--- config.mk ---
export PLATFORM = asap7
export DESIGN_NAME = ttt_move_controller
export DESIGN_NICKNAME = d
export VERILOG_FILES = /design/src/rtl/ttt_pkg.sv /design/src/rtl/ttt_debounce.sv /design/src/rtl/ttt_move_controller.sv
export SDC_FILE = /design/constraint.sdc
export NUM_CORES = 1
export LEC_CHECK = 0
export BUFFER_PORTS_ARGS = -buffer_cell BUFx2_ASAP7_75t_R
export CORE_UTILIZATION = 40
export CORNER = TC
export CTS_BUF_LIST = BUFx16f_ASAP7_75t_R
export CTS_CLUSTER_DIAMETER = 25
export DETAILED_ROUTE_END_ITERATION = 8
export PLACE_DENSITY = 0.74
export SYNTH_ARGS = -nofsm -noshare
export SYNTH_HDL_FRONTEND = slang
export SYNTH_SLANG_ARGS = --single-unit
--- constraint.sdc ---
# times in ps, capacitances in fF
create_clock -name CLK -period 720 [get_ports CLK]
set_input_delay 144 -clock CLK [delete_from_list [all_inputs] [get_ports CLK]]
set_output_delay 144 -clock CLK [all_outputs]
set_load 5 [all_outputs]
--- src/rtl/ttt_pkg.sv ---
// Shared definitions for the tic-tac-toe move controller: FSM states,
// player encoding and the default board edge length.
package ttt_pkg;

    localparam int BOARD_DIM_DEF = 3;

    localparam logic PLAYER_X = 1'b0;
    localparam logic PLAYER_O = 1'b1;

    typedef enum logic [1:0] {
        ST_IDLE = 2'd0,   // waiting for a press
        ST_HOLD = 2'd1,   // press consumed, waiting for release
        ST_FULL = 2'd2    // board complete, only clear/reset leaves
    } state_e;

endpackage

--- src/rtl/ttt_debounce.sv ---
// Counter-based stable-level filter for the commit button. The output level
// follows the input only after the input has held its new value for CYCLES
// consecutive clocks; any bounce back restarts the count.
// Only built when TTT_DEBOUNCE_EN is defined.
`ifdef TTT_DEBOUNCE_EN
module ttt_debounce #(
    parameter int CYCLES = 4
) (
    input  logic clk_i,
    input  logic rst_i,
    input  logic din_i,
    output logic dout_o
);
    localparam int CNT_W = (CYCLES < 2) ? 1 : $clog2(CYCLES);

    logic             level_q, level_d;
    logic [CNT_W-1:0] cnt_q, cnt_d;

    // Count consecutive samples that disagree with the filtered level.
    always_comb begin
        level_d = level_q;
        cnt_d   = '0;
        if (din_i != level_q) begin
            if (cnt_q == CNT_W'(CYCLES - 1)) begin
                level_d = din_i;
            end else begin
                cnt_d = cnt_q + CNT_W'(1);
            end
        end
    end

    // Filter state registers.
    always_ff @(posedge clk_i) begin
        if (rst_i) begin
            level_q <= 1'b0;
            cnt_q   <= '0;
        end else begin
            level_q <= level_d;
            cnt_q   <= cnt_d;
        end
    end

    assign dout_o = level_q;

endmodule
`endif

--- src/rtl/ttt_move_controller.sv ---
// Registered move-entry controller for an N x N tic-tac-toe board.
// Converts a 1-based position switch plus a commit button into a one-cycle
// one-hot cell-write pulse, tracks per-player occupancy, alternates turns
// and rejects illegal moves.
// Optional feature macro: TTT_DEBOUNCE_EN (debounce the COMMIT button).
module ttt_move_controller
    import ttt_pkg::*;
#(
    parameter  int BOARD_DIM       = BOARD_DIM_DEF,
    parameter  int SEL_W           = 4,
    parameter  int DEBOUNCE_CYCLES = 4,
    localparam int CELLS           = BOARD_DIM * BOARD_DIM,
    localparam int CW              = $clog2(CELLS + 1)
) (
    input  logic             CLK,
    input  logic             RST,
    input  logic [SEL_W-1:0] POS_SW,
    input  logic             ENABLE,
    input  logic             COMMIT,
    input  logic             CLEAR_BOARD,
    output logic [CELLS-1:0] P_EN,
    output logic [CELLS-1:0] X_MAP,
    output logic [CELLS-1:0] O_MAP,
    output logic             PLAYER,
    output logic             MOVE_VALID,
    output logic             MOVE_REJECT,
    output logic [CW-1:0]    MOVE_COUNT,
    output logic             BOARD_FULL
);

    if (2**SEL_W <= CELLS) begin : g_sel_w_too_small
        $error("SEL_W too narrow to encode every cell index");
    end
    if (DEBOUNCE_CYCLES < 1) begin : g_bad_debounce
        $error("DEBOUNCE_CYCLES must be at least 1");
    end

    localparam logic [CELLS-1:0] ONE_HOT0 = CELLS'(1);
    localparam logic [CW-1:0]    CELLS_C  = CW'(CELLS);

    // ---------------------------------------------------------------
    // Commit level source
    // ---------------------------------------------------------------
    logic commit_lvl;
`ifdef TTT_DEBOUNCE_EN
    ttt_debounce #(
        .CYCLES (DEBOUNCE_CYCLES)
    ) u_debounce (
        .clk_i  (CLK),
        .rst_i  (RST),
        .din_i  (COMMIT),
        .dout_o (commit_lvl)
    );
`else
    assign commit_lvl = COMMIT;
`endif

    // ---------------------------------------------------------------
    // Edge detect. armed_q blocks a button that was already held through
    // reset from counting as a fresh press: it only sets once the button
    // has been seen released.
    // ---------------------------------------------------------------
    logic commit_prev_q;
    logic armed_q;
    logic commit_evt;

    assign commit_evt = commit_lvl & ~commit_prev_q & armed_q;

    // Previous-level and arming registers for the press edge detector.
    always_ff @(posedge CLK) begin
        if (RST) begin
            commit_prev_q <= 1'b0;
            armed_q       <= ~COMMIT;
        end else begin
            commit_prev_q <= commit_lvl;
            armed_q       <= armed_q | (~COMMIT & ~commit_lvl);
        end
    end

    // ---------------------------------------------------------------
    // Move decode
    // ---------------------------------------------------------------
    logic [SEL_W-1:0] pos_idx;
    logic             pos_ok;
    logic [CELLS-1:0] pos_hot;
    logic             cell_free;
    logic             move_legal;

    assign pos_idx    = POS_SW - SEL_W'(1);
    assign pos_ok     = (POS_SW != '0) && (POS_SW <= SEL_W'(CELLS));
    assign pos_hot    = pos_ok ? (ONE_HOT0 << pos_idx) : '0;
    assign cell_free  = ((X_MAP | O_MAP) & pos_hot) == '0;
    assign move_legal = pos_ok && cell_free && (MOVE_COUNT != CELLS_C);

    // ---------------------------------------------------------------
    // FSM and board state
    // ---------------------------------------------------------------
    state_e           state_q, state_d;
    logic [CELLS-1:0] pen_q, pen_d;
    logic [CELLS-1:0] xmap_q, xmap_d;
    logic [CELLS-1:0] omap_q, omap_d;
    logic             player_q, player_d;
    logic             valid_q, valid_d;
    logic             reject_q, reject_d;
    logic [CW-1:0]    count_q, count_d;
    logic             full_q, full_d;

    // Next-state, board update and pulse generation.
    always_comb begin
        state_d  = state_q;
        pen_d    = '0;
        xmap_d   = xmap_q;
        omap_d   = omap_q;
        player_d = player_q;
        valid_d  = 1'b0;
        reject_d = 1'b0;
        count_d  = count_q;
        full_d   = (count_q == CELLS_C);

        if (CLEAR_BOARD) begin
            state_d  = ST_IDLE;
            xmap_d   = '0;
            omap_d   = '0;
            player_d = PLAYER_X;
            count_d  = '0;
            full_d   = 1'b0;
        end else begin
            unique case (state_q)
                ST_IDLE: begin
                    if (commit_evt && ENABLE) begin
                        state_d = ST_HOLD;
                        if (move_legal) begin
                            pen_d    = pos_hot;
                            valid_d  = 1'b1;
                            player_d = ~player_q;
                            count_d  = count_q + CW'(1);
                            if (player_q == PLAYER_X) begin
                                xmap_d = xmap_q | pos_hot;
                            end else begin
                                omap_d = omap_q | pos_hot;
                            end
                        end else begin
                            reject_d = 1'b1;
                        end
                    end
                end
                ST_HOLD: begin
                    if (!commit_lvl) begin
                        state_d = (count_q == CELLS_C) ? ST_FULL : ST_IDLE;
                    end
                end
                ST_FULL: begin
                    if (commit_evt && ENABLE) begin
                        reject_d = 1'b1;
                    end
                end
                default: state_d = ST_IDLE;
            endcase
        end
    end

    // State and output registers.
    always_ff @(posedge CLK) begin
        if (RST) begin
            state_q  <= ST_IDLE;
            pen_q    <= '0;
            xmap_q   <= '0;
            omap_q   <= '0;
            player_q <= PLAYER_X;
            valid_q  <= 1'b0;
            reject_q <= 1'b0;
            count_q  <= '0;
            full_q   <= 1'b0;
        end else begin
            state_q  <= state_d;
            pen_q    <= pen_d;
            xmap_q   <= xmap_d;
            omap_q   <= omap_d;
            player_q <= player_d;
            valid_q  <= valid_d;
            reject_q <= reject_d;
            count_q  <= count_d;
            full_q   <= full_d;
        end
    end

    assign P_EN        = pen_q;
    assign X_MAP       = xmap_q;
    assign O_MAP       = omap_q;
    assign PLAYER      = player_q;
    assign MOVE_VALID  = valid_q;
    assign MOVE_REJECT = reject_q;
    assign MOVE_COUNT  = count_q;
    assign BOARD_FULL  = full_q;

endmodule

# ---- Yosys cells after proc, flatten, opt, wreduce, memory -nomap -nowiden
# Cells that the tools add are included.
dict set report word_totals {
  reg_bits 39
  in_bits 9
  out_inout_bits 35
  elab_cells 60
}
dict set report classes {
  n_addsub 2
  magnitude_cmp 1
  eq_ne 6
  n_shift 1
  n_mux 11
  bitwise 14
  n_reduce_logical 14
}
# operator n
set ops {}
lappend ops {{$or 9x9->9} 3}
lappend ops {{$and 9x9->9} 1}
lappend ops {{$logic_not 9->1} 1}
lappend ops {{$mux 9} 1}
lappend ops {{$shl 1x4->9 const A} 1}
lappend ops {{$reduce_and 4->1} 2}
lappend ops {{$not 1->1} 7}
lappend ops {{$mux 2} 3}
lappend ops {{$pmux 2 s3} 1}
lappend ops {{$reduce_and 3->1} 2}
lappend ops {{$mux 1} 5}
lappend ops {{$reduce_or 5->1} 1}
lappend ops {{$add 4x1->4 const B} 1}
lappend ops {{$eq 4x4->1 const B} 1}
lappend ops {{$le 4x4->1 const B} 1}
lappend ops {{$logic_and 1x1->1} 4}
lappend ops {{$ne 2x2->1 const B} 2}
lappend ops {{$ne 4x4->1 const B} 1}
lappend ops {{$reduce_bool 4->1} 1}
lappend ops {{$reduce_or 4->1} 1}
lappend ops {{$sub 4x1->4 const B} 1}
lappend ops {{$and 1x1->1} 2}
lappend ops {{$eq 2x1->1 const B} 1}
lappend ops {{$eq 2x2->1 const B} 1}
lappend ops {{other kinds (4)} 4}

# ---- Longest topological paths before layout
# Gate-level depths: netlist of run 1.
dict set report logic_depth {
  ltp_word 10
  depth_mapped 7
  mapped_depth_nobuf 5
}

# ---- Worst setup path after synthesis of run 1
# No wires, ideal clock.
dict set report synth_timing {
  kind {in2reg}
  from {input port POS_SW[0]}
  to {register pen_q[1], in the netlist P_EN[1]}
  setup_ps 20.6
  arrival_time_ps 357.6
  t_required_ps 699.4
  path_slack_ps 341.9
  cell_stages 7
  path_cell_list {BUFx3 > INVx2 > OR5x1 > AND5x2 > AND4x1 > BUFx6f > AND5x2}
}
dict set report synth_via {
  elab_chain_cells 9
  elab_cells_between_ends 12
}
# element line_no
set synth_lines {}
lappend synth_lines {{start: declaration} ttt_move_controller.sv:17} ;# input logic [SEL_W-1:0] POS_SW,
lappend synth_lines {{$sub 4x1->4, or another cell as far along} ttt_move_controller.sv:89} ;# assign pos_idx = POS_SW - SEL_W'(1);
lappend synth_lines {{$shl 1x4->9 / $logic_and 1x1->1 (equally long branches)} {ttt_move_controller.sv:91, ttt_move_controller.sv:90}}
lappend synth_lines {{$mux 9} ttt_move_controller.sv:91} ;# assign pos_hot = pos_ok ? (ONE_HOT0 << pos_idx) : '0;
lappend synth_lines {{$and 9x9->9} ttt_move_controller.sv:92} ;# assign cell_free = ((X_MAP | O_MAP) & pos_hot) == '0;
lappend synth_lines {{$logic_not 9->1} ttt_move_controller.sv:92}
lappend synth_lines {{$logic_and 1x1->1 (2 in series)} ttt_move_controller.sv:93} ;# assign move_legal = pos_ok && cell_free && (MOVE_COUNT != CELLS_C);
lappend synth_lines {{$not 1->1 (no line)} --}
lappend synth_lines {{$reduce_or 5->1 (no line)} --}
lappend synth_lines {{end signal: assignment} ttt_move_controller.sv:176} ;# pen_q <= pen_d;
lappend synth_lines {{end: declaration} ttt_move_controller.sv:99} ;# logic [CELLS-1:0] pen_q, pen_d;
# Parallel ways exist; a longest one is shown, timed or not.
# A chain may end at the register's enable or synchronous reset.

# ---- Worst setup path after layout of run 1
dict set report layout_timing {
  from {input port POS_SW[0]}
  to {register pen_q[0], in the netlist P_EN[0]}
}
# The elaborated chain is that of the path after synthesis.

==> flow_summary_export.csv, run 1 <==
group,metric,value,unit
synthesis,synth_area_leader_cell,"DFFHQNx1",
synthesis,yosys.area_share.simple,0.363,
sta,finalClockSkew,2.31,ps
sta,fin_worst_hold_slack,53.1,ps
detailed_routing,wl,561,um
floorplanning,fp.dieH,10.5,um
clock_network,cts_made_buffers,5,
detailed_routing,drtIter0Drc,26,
floorplanning,core_area,71.0,um2
global_routing,grt.total_usage,0.0614,
synthesis,synth_top_area_share,0.390,
clock_network,htreeDepth,2,
critical_path,cp.arrival,418,ps
detailed_routing,route.detailed.drc,0,
layout,nFillCells,379,
run,drv_cap,0,
layout,syn2layout_area_growth,18.6,%
sta,min_period,394,ps
hold_path,hp-class,"reg -> reg",
clock_network,root_buffer,"BUFx16f",
detailed_routing,drtPass1Iterations,3,
global_routing,grt-ovfl-total,0,
synthesis,synth_comb_area_leader,"simple AND/OR/NAND/NOR gates",
critical_path,cp-end-kind,"flip-flop",
synthesis,synth_area_per_cell,0.126,um2
synthesis,synth_warnings,1,
detailed_routing,viasPerCell,6.53,
floorplanning,dieArea,111,um2
clock_network,postCtsHoldBufs,0,
power,ir_worst_vdd,1680,uV
sta,fin_crit_sh,0.547,
global_routing,grt_pass1_wl,878,um
clock_network,cts-resized-gates,0,
floorplanning,io_pins,44,
layout,diodes,0,
place,io_buffers,43,
synthesis,synth-seq-cells,39,
clock_network,clock_latency,39,ps
synthesis,synth.cell_area,29.2,um2
sta,fmax,2.54,GHz
synthesis,synthAdderAreaFrac,0,
sta,rsz0062_at_grt,"false",
layout,nets,277,
sta,tns,0,ps
critical_path,startpoint_type,"primary input",
clock_network,clk_pin_slew,9,ps
place,hpwl,423,um
sta,hold_viol_final,0,
clock_network,cts_buffer_depth,2,
sta,slew_violations,0,
sta,slew_headroom,0.312,
detailed_routing,wl_per_cell,1.71,um
floorplanning,rows,31,
power,power_density,4240,mW/mm2
synthesis,syn_inst,231,
global_routing,grt_pass1_vias,1922,
synthesis,syn-num-nets,240,
clock_network,cts_sinks,39,
synthesis,synthXorXnorAreaFrac,0,
global_routing,grt_max_degree,38,
detailed_routing,route.vias.total,2149,
power,p_leak,32.1,nW
clock_network,postCtsSetupRepairBufs,0,
clock_network,tritoncts,"built",
sta,setup_viol,0,
synthesis,synth-compound-area-share,0.139,
detailed_routing,drtAntennaViolNets,0,
critical_path,path_class,"in -> reg",
floorplanning,die_x,10.5,um
floorplanning,start_util,0.411,
place,gp_congestion,0.536,
layout,final_layout_size_suffix_gt1_frac,0.318,
outcome,status,"finished clean",
critical_path,worstPathRequired,743,ps
synthesis,yosys-top-cells-area,"DFFHQNx1 39%, AO22x1 8.1%, AND4x1 7.0%",
synthesis,yosys.cell_types.count,27,
sta,worst_pin_slew,220,ps
critical_path,cp_max_fo,17,
synthesis,yosysSeqAreaShare,0.390,
-- layout by cell type (no fill, tap or decap) --
cell type,count
AND4x1,20
INVx1,43
AO21x1,4
NAND2x1,14
AND3x1,13
NOR3x1,1
AND5x1,7
AND2x2,22
NOR2x2,1
OR4x1,8
AO22x1,18
OR3x1,2
AO222x2,1
OA21x2,1
OA211x2,3
OR2x2,1
NOR2x1,4
BUFx2,43
AND5x2,3
OAI21x1,2
DFFHQNx1,39
OR5x1,7
OA221x2,2
INVx2,3
BUFx16f,5
-- sequential cells by signal (all words and copies together) (netlist names) --
signal	cells
BOARD_FULL	1
MOVE_COUNT	4
MOVE_REJECT	1
MOVE_VALID	1
O_MAP	9
PLAYER	1
P_EN	9
X_MAP	9
armed_q	1
commit_prev_q	1
state_q	2
-- per-stage QoR --
stage / utilization / area, um2 / cells / power (mW) / setup slack, ps
final: 0.487 / 34.6 / 329 / 0.147 / 326
after global routing: 0.487 / 34.6 / 329 / 0.150 / 320
after CTS: 0.487 / 34.6 / 329 / 0.147 / 330
after detailed placement: 0.464 / 32.9 / 323 / 0.0765 / 285
after global placement: 0.464 / 32.9 / 323 / 0.0765 / 291
after floorplan: - / 29.2 / 231 / 0.0757 / 342
-- power breakdown --
group	internal [mW]	leakage (nW)	switching [mW]
sequential	0.0655	8.55	0.000231
clock	0.0481	2.58	0.0234
combinational	0.00285	21.0	0.00666
total	0.116	32.1	0.0303
-- layer usage --
| metal | vias to the layer above | global-route usage | wire (um) |
|---|---|---|---|
| M4 | 21 | 0.0263 | 62 |
| M2 | 1109 | 0.150 | 239 |
| M6 | 0 | 0 | 0 |
| M3 | 131 | 0.107 | 243 |
| M7 | - | 0 | 0 |
| M5 | 0 | 0.0175 | 15 |
| M1 | 888 | - | - |
-- cells by family (layout without fill, tap and decap cells) --
| group | Yosys count | after routing |
|---|---|---|
| AO/OA/AOI/OAI | 31 | 31 |
| buffers and inverters | 58 | 94 |
| AND/OR/NAND/NOR | 103 | 103 |
| flip-flops | 39 | 39 |
-- area by class of cell --
| class | instances | area, um2 | area share |
|---|---|---|---|
| Clock buffer | 5 | 1.60 | 0.0464 |
| Clock inverter | 1 | 0.0437 | 0.00126 |
| Inverter | 45 | 2.01 | 0.0582 |
| Multi-Input combinational cell | 134 | 14.6 | 0.422 |
| Sequential cell | 39 | 11.4 | 0.329 |
| Tap cell | 62 | 1.81 | 0.0523 |
| Timing Repair Buffer | 43 | 3.13 | 0.0906 |
-- cell usage after synthesis --
master and count:
BUFx2 8, OA21x2 1, AND3x1 13, NAND2x1 14, OA221x2 2, INVx1 42
OAI21x1 2, AO222x2 1, NOR3x1 1, AND4x1 20, OR4x1 8, AO21x1 4
BUFx3 2, OA211x2 3, AND2x2 22, DFFHQNx1 39, BUFx6f 2, AO22x1 18
AND5x1 7, OR3x1 2, AND5x2 3, OR5x1 7, OR2x2 1, BUFx4f 1
NOR2x1 4, NOR2x2 1, INVx2 3
-- path summary, 6_finish.rpt --
check,start,endpoint,slack (ps),cells past startpoint
hold / removal,armed_q,armed_q,53,1
setup / recovery,POS_SW[0],P_EN[0],326,6
hold reg to reg,armed_q,armed_q,53,1
setup reg to reg,MOVE_COUNT[1],P_EN[0],421,5
-- critical path, cell delays in order --
cell	delay, ps
BUFx2	38
NOR2x1	36
NAND2x1	19
AND5x2	55
AND4x1	69
AND5x1	50
No activity file was read; power rests on OpenSTA's default activity.
==> run 2, diff against run 1 <==
--- a/config.mk
+++ b/config.mk
@@ -5,6 +5,7 @@
 export SDC_FILE = /design/constraint.sdc
 export NUM_CORES = 1
 export LEC_CHECK = 0
+export ABC_AREA = 1
 export BUFFER_PORTS_ARGS = -buffer_cell BUFx2_ASAP7_75t_R
 export CORE_UTILIZATION = 40
 export CORNER = TC
==> constraint.sdc (replaced) <==
# times in ps, capacitances in fF
create_clock -name CLK -period 410 [get_ports CLK]
set_input_delay 82 -clock CLK [delete_from_list [all_inputs] [get_ports CLK]]
set_output_delay 82 -clock CLK [all_outputs]
set_load 5 [all_outputs]
==> run 2 against run 1 <==
Effect of this change: cell count fell by 0.61%; sequential share of layout area fell by 0.94 points; total power rose by 100%; clock skew rose by 0.47 ps; critical path depth rose by 4; non-clock buffer count rose by 6; clock-buffer cell count rose by 2.
==> flow_summary_export.csv, run 2 <==
group,metric,value,unit
outcome,status,"finished clean",
critical_path,cp_max_fo,14,
layout,post-route-util,0.505,
sta,fin_worst_hold_slack,52.4,ps
sta,fmax,3.23,GHz
detailed_routing,route.detailed.drc,0,
synthesis,synth_comb_area_leader,"simple AND/OR/NAND/NOR gates",
critical_path,worstPathRequired,439,ps
hold_path,hold_path_end,"armed_q",
synthesis,synth_common_cells,"43 x INVx1, 39 x DFFHQNx1, 25 x NAND3x1",
critical_path,reg2reg_depth,9,
clock_network,postCtsHoldBufs,0,
layout,syn2layout_area_growth,23.9,%
detailed_routing,route.vias.total,1763,
place,place_ws,60.9,ps
detailed_routing,viasPerCell,5.39,
place,dp_cells,319,
sta,worst_pin_slew,145,ps
place,gp_congestion,0.512,
detailed_routing,wl,476,um
synthesis,synthAdderAreaFrac,0,
sta,setup_ws,101,ps
detailed_routing,drtAntennaViolNets,0,
sta,setup_viol,0,
sta,fin_crit_sh,0.754,
floorplanning,io_pins,44,
global_routing,grt_max_degree,15,
synthesis,syn_inst,215,
synthesis,synthXorXnorAreaFrac,0.0223,
run,drv_cap,0,
clock_network,cts_made_buffers,5,
critical_path,cp-end-kind,"flip-flop",
place,io_buffers,43,
critical_path,ff2ff_setup_slack,107,ps
synthesis,async_flop_share,0,
clock_network,clk_pin_slew,11,ps
sta,hold_viol_final,0,
detailed_routing,wl_per_cell,1.46,um
synthesis,synth_ff_type,"DFFHQNx1",
power,ir_worst_vdd,2570,uV
synthesis,yosysSeqAreaShare,0.396,
sta,slew_headroom,0.547,
synthesis,synth-compound-area-share,0.122,
hold_path,min_from,"armed_q",
layout,layout_common_cells,"43 x INVx1, 43 x BUFx2, 39 x DFFHQNx1",
critical_path,r2r-end,"O_MAP[0]",
floorplanning,dieArea,110,um2
layout,fin_cells,327,
synthesis,synth_top_area_share,0.396,
clock_network,postCtsSetupRepairBufs,0,
critical_path,cp.arrival,338,ps
critical_path,critPathMaxStageDelay,46,ps
power,power.total,300,uW
sta,tns,0,ps
hold_path,hp-class,"reg -> reg",
clock_network,htreeDepth,2,
clock_network,clock_latency,40,ps
sta,slew_violations,0,
synthesis,syn-num-nets,224,
floorplanning,fp.dieH,10.5,um
synthesis,yosys-top-cells-area,"DFFHQNx1 40%, NAND3x1 14%, AOI21x1 8.5%",
synthesis,synth_area_per_cell,0.134,um2
detailed_routing,drtPass1Iterations,3,
synthesis,synth.most_common_cell,"INVx1",
power,p_leak,31.9,nW
critical_path,slowest_stage,"BUFx3",
sta,rsz0062_at_grt,"false",
clock_network,root_buffer,"BUFx16f",
critical_path,path_class,"in -> reg",
sta,finalClockSkew,2.78,ps
floorplanning,start_util,0.408,
synthesis,synth_area_leader_cell,"DFFHQNx1",
global_routing,grt_pass1_vias,1747,
critical_path,r2r-start,"MOVE_COUNT[0]",
synthesis,yosys.area_share.simple,0.355,
power,power_density,8420,mW/mm2
clock_network,cts_buffer_depth,2,
floorplanning,rows,31,
floorplanning,core_area,70.5,um2
place,post_dp_cell_area,33.3,um2
clock_network,tritoncts,"built",
synthesis,synth_warnings,1,
synthesis,synth-seq-cells,39,
hold_path,hold_depth,1,
layout,diodes,0,
global_routing,grt-ovfl-total,0,
clock_network,cts_sinks,39,
clock_network,cts-resized-gates,0,
layout,final_layout_size_suffix_gt1_frac,0.306,
layout,nets,273,
global_routing,grt.total_usage,0.0561,
synthesis,yosys.cell_types.count,23,
sta,min_period,309,ps
critical_path,startpoint_type,"primary input",
detailed_routing,drtIter0Drc,37,
global_routing,grt_pass1_wl,792,um
place,hpwl,376,um
layout,stdcell_area,35.6,um2
floorplanning,die_x,10.5,um
critical_path,cp_cell_sequence,"BUFx2 -> INVx2 -> NOR2x2 -> AND2x2 -> OAI21x1 -> NAND3x2 -> NOR3x2 -> BUFx3 -> NAND3x1 -> AOI21x1",
synthesis,synth.cell_area,28.7,um2
-- run 2: cell types whose count changed after synthesis, moves of 11 or more --
| cell | previous run | this run |
|---|---|---|
| NOR2x1 | 4 | 15 |
| NAND3x1 | 0 | 25 |
| AND2x2 | 22 | 10 |
| AND4x1 | 20 | 0 |
| AOI21x1 | 0 | 21 |
| AO22x1 | 18 | 0 |
-- run 2: worst max-delay path by stage --
| stage | start | to | slack [ps] | depth (start not counted) |
|---|---|---|---|---|
| 2_1_floorplan | POS_SW[0] | MOVE_COUNT[0] | 130 | 8 |
| 3_3_place_gp | POS_SW[3] | P_EN[6] | 64 | 10 |
| 3_5_place_dp | POS_SW[3] | P_EN[6] | 61 | 10 |
| 4_1_cts | POS_SW[2] | O_MAP[0] | 101 | 10 |
| 5_1_grt | POS_SW[2] | O_MAP[0] | 89 | 10 |
| 6_report | POS_SW[2] | O_MAP[0] | 101 | 10 |
-- run 2: final cells by class --
type	count	area, um2
fillers	377	34.9
multi-input cells	123	14.3
flip-flops and latches	39	11.4
repair buffers	49	3.72
clock buffers	7	2.25
inverters	46	2.06
well taps	62	1.81
clock inverters	1	0.0583
-- run 2: where the power goes --
part	internal, mW	switching (mW)
Sequential	0.115	0.000445
Combinational	0.00568	0.0130
Clock	0.118	0.0481
-- run 2: worst max-delay path, delay by kind of cell --
family | cells | cell delay (ps)
simple gates | 5 | 138
buf+inv | 3 | 82
compound gates | 2 | 32
-- run 2: routing by layer --
layer  GRT usage  up-vias  wire length (um)
M7             0        -                 0
M6             0        0                 0
M5        0.0184        0                16
M4        0.0209       25                36
M3         0.113       70               229
M2         0.122      905               193
M1             -      763                 -
-- run 2: cells by family after synthesis --
logic type	after synthesis
flip-flops	39
AND/OR/NAND/NOR	88
buffers and inverters	53
AO/OA/AOI/OAI	31
XOR/XNOR	4
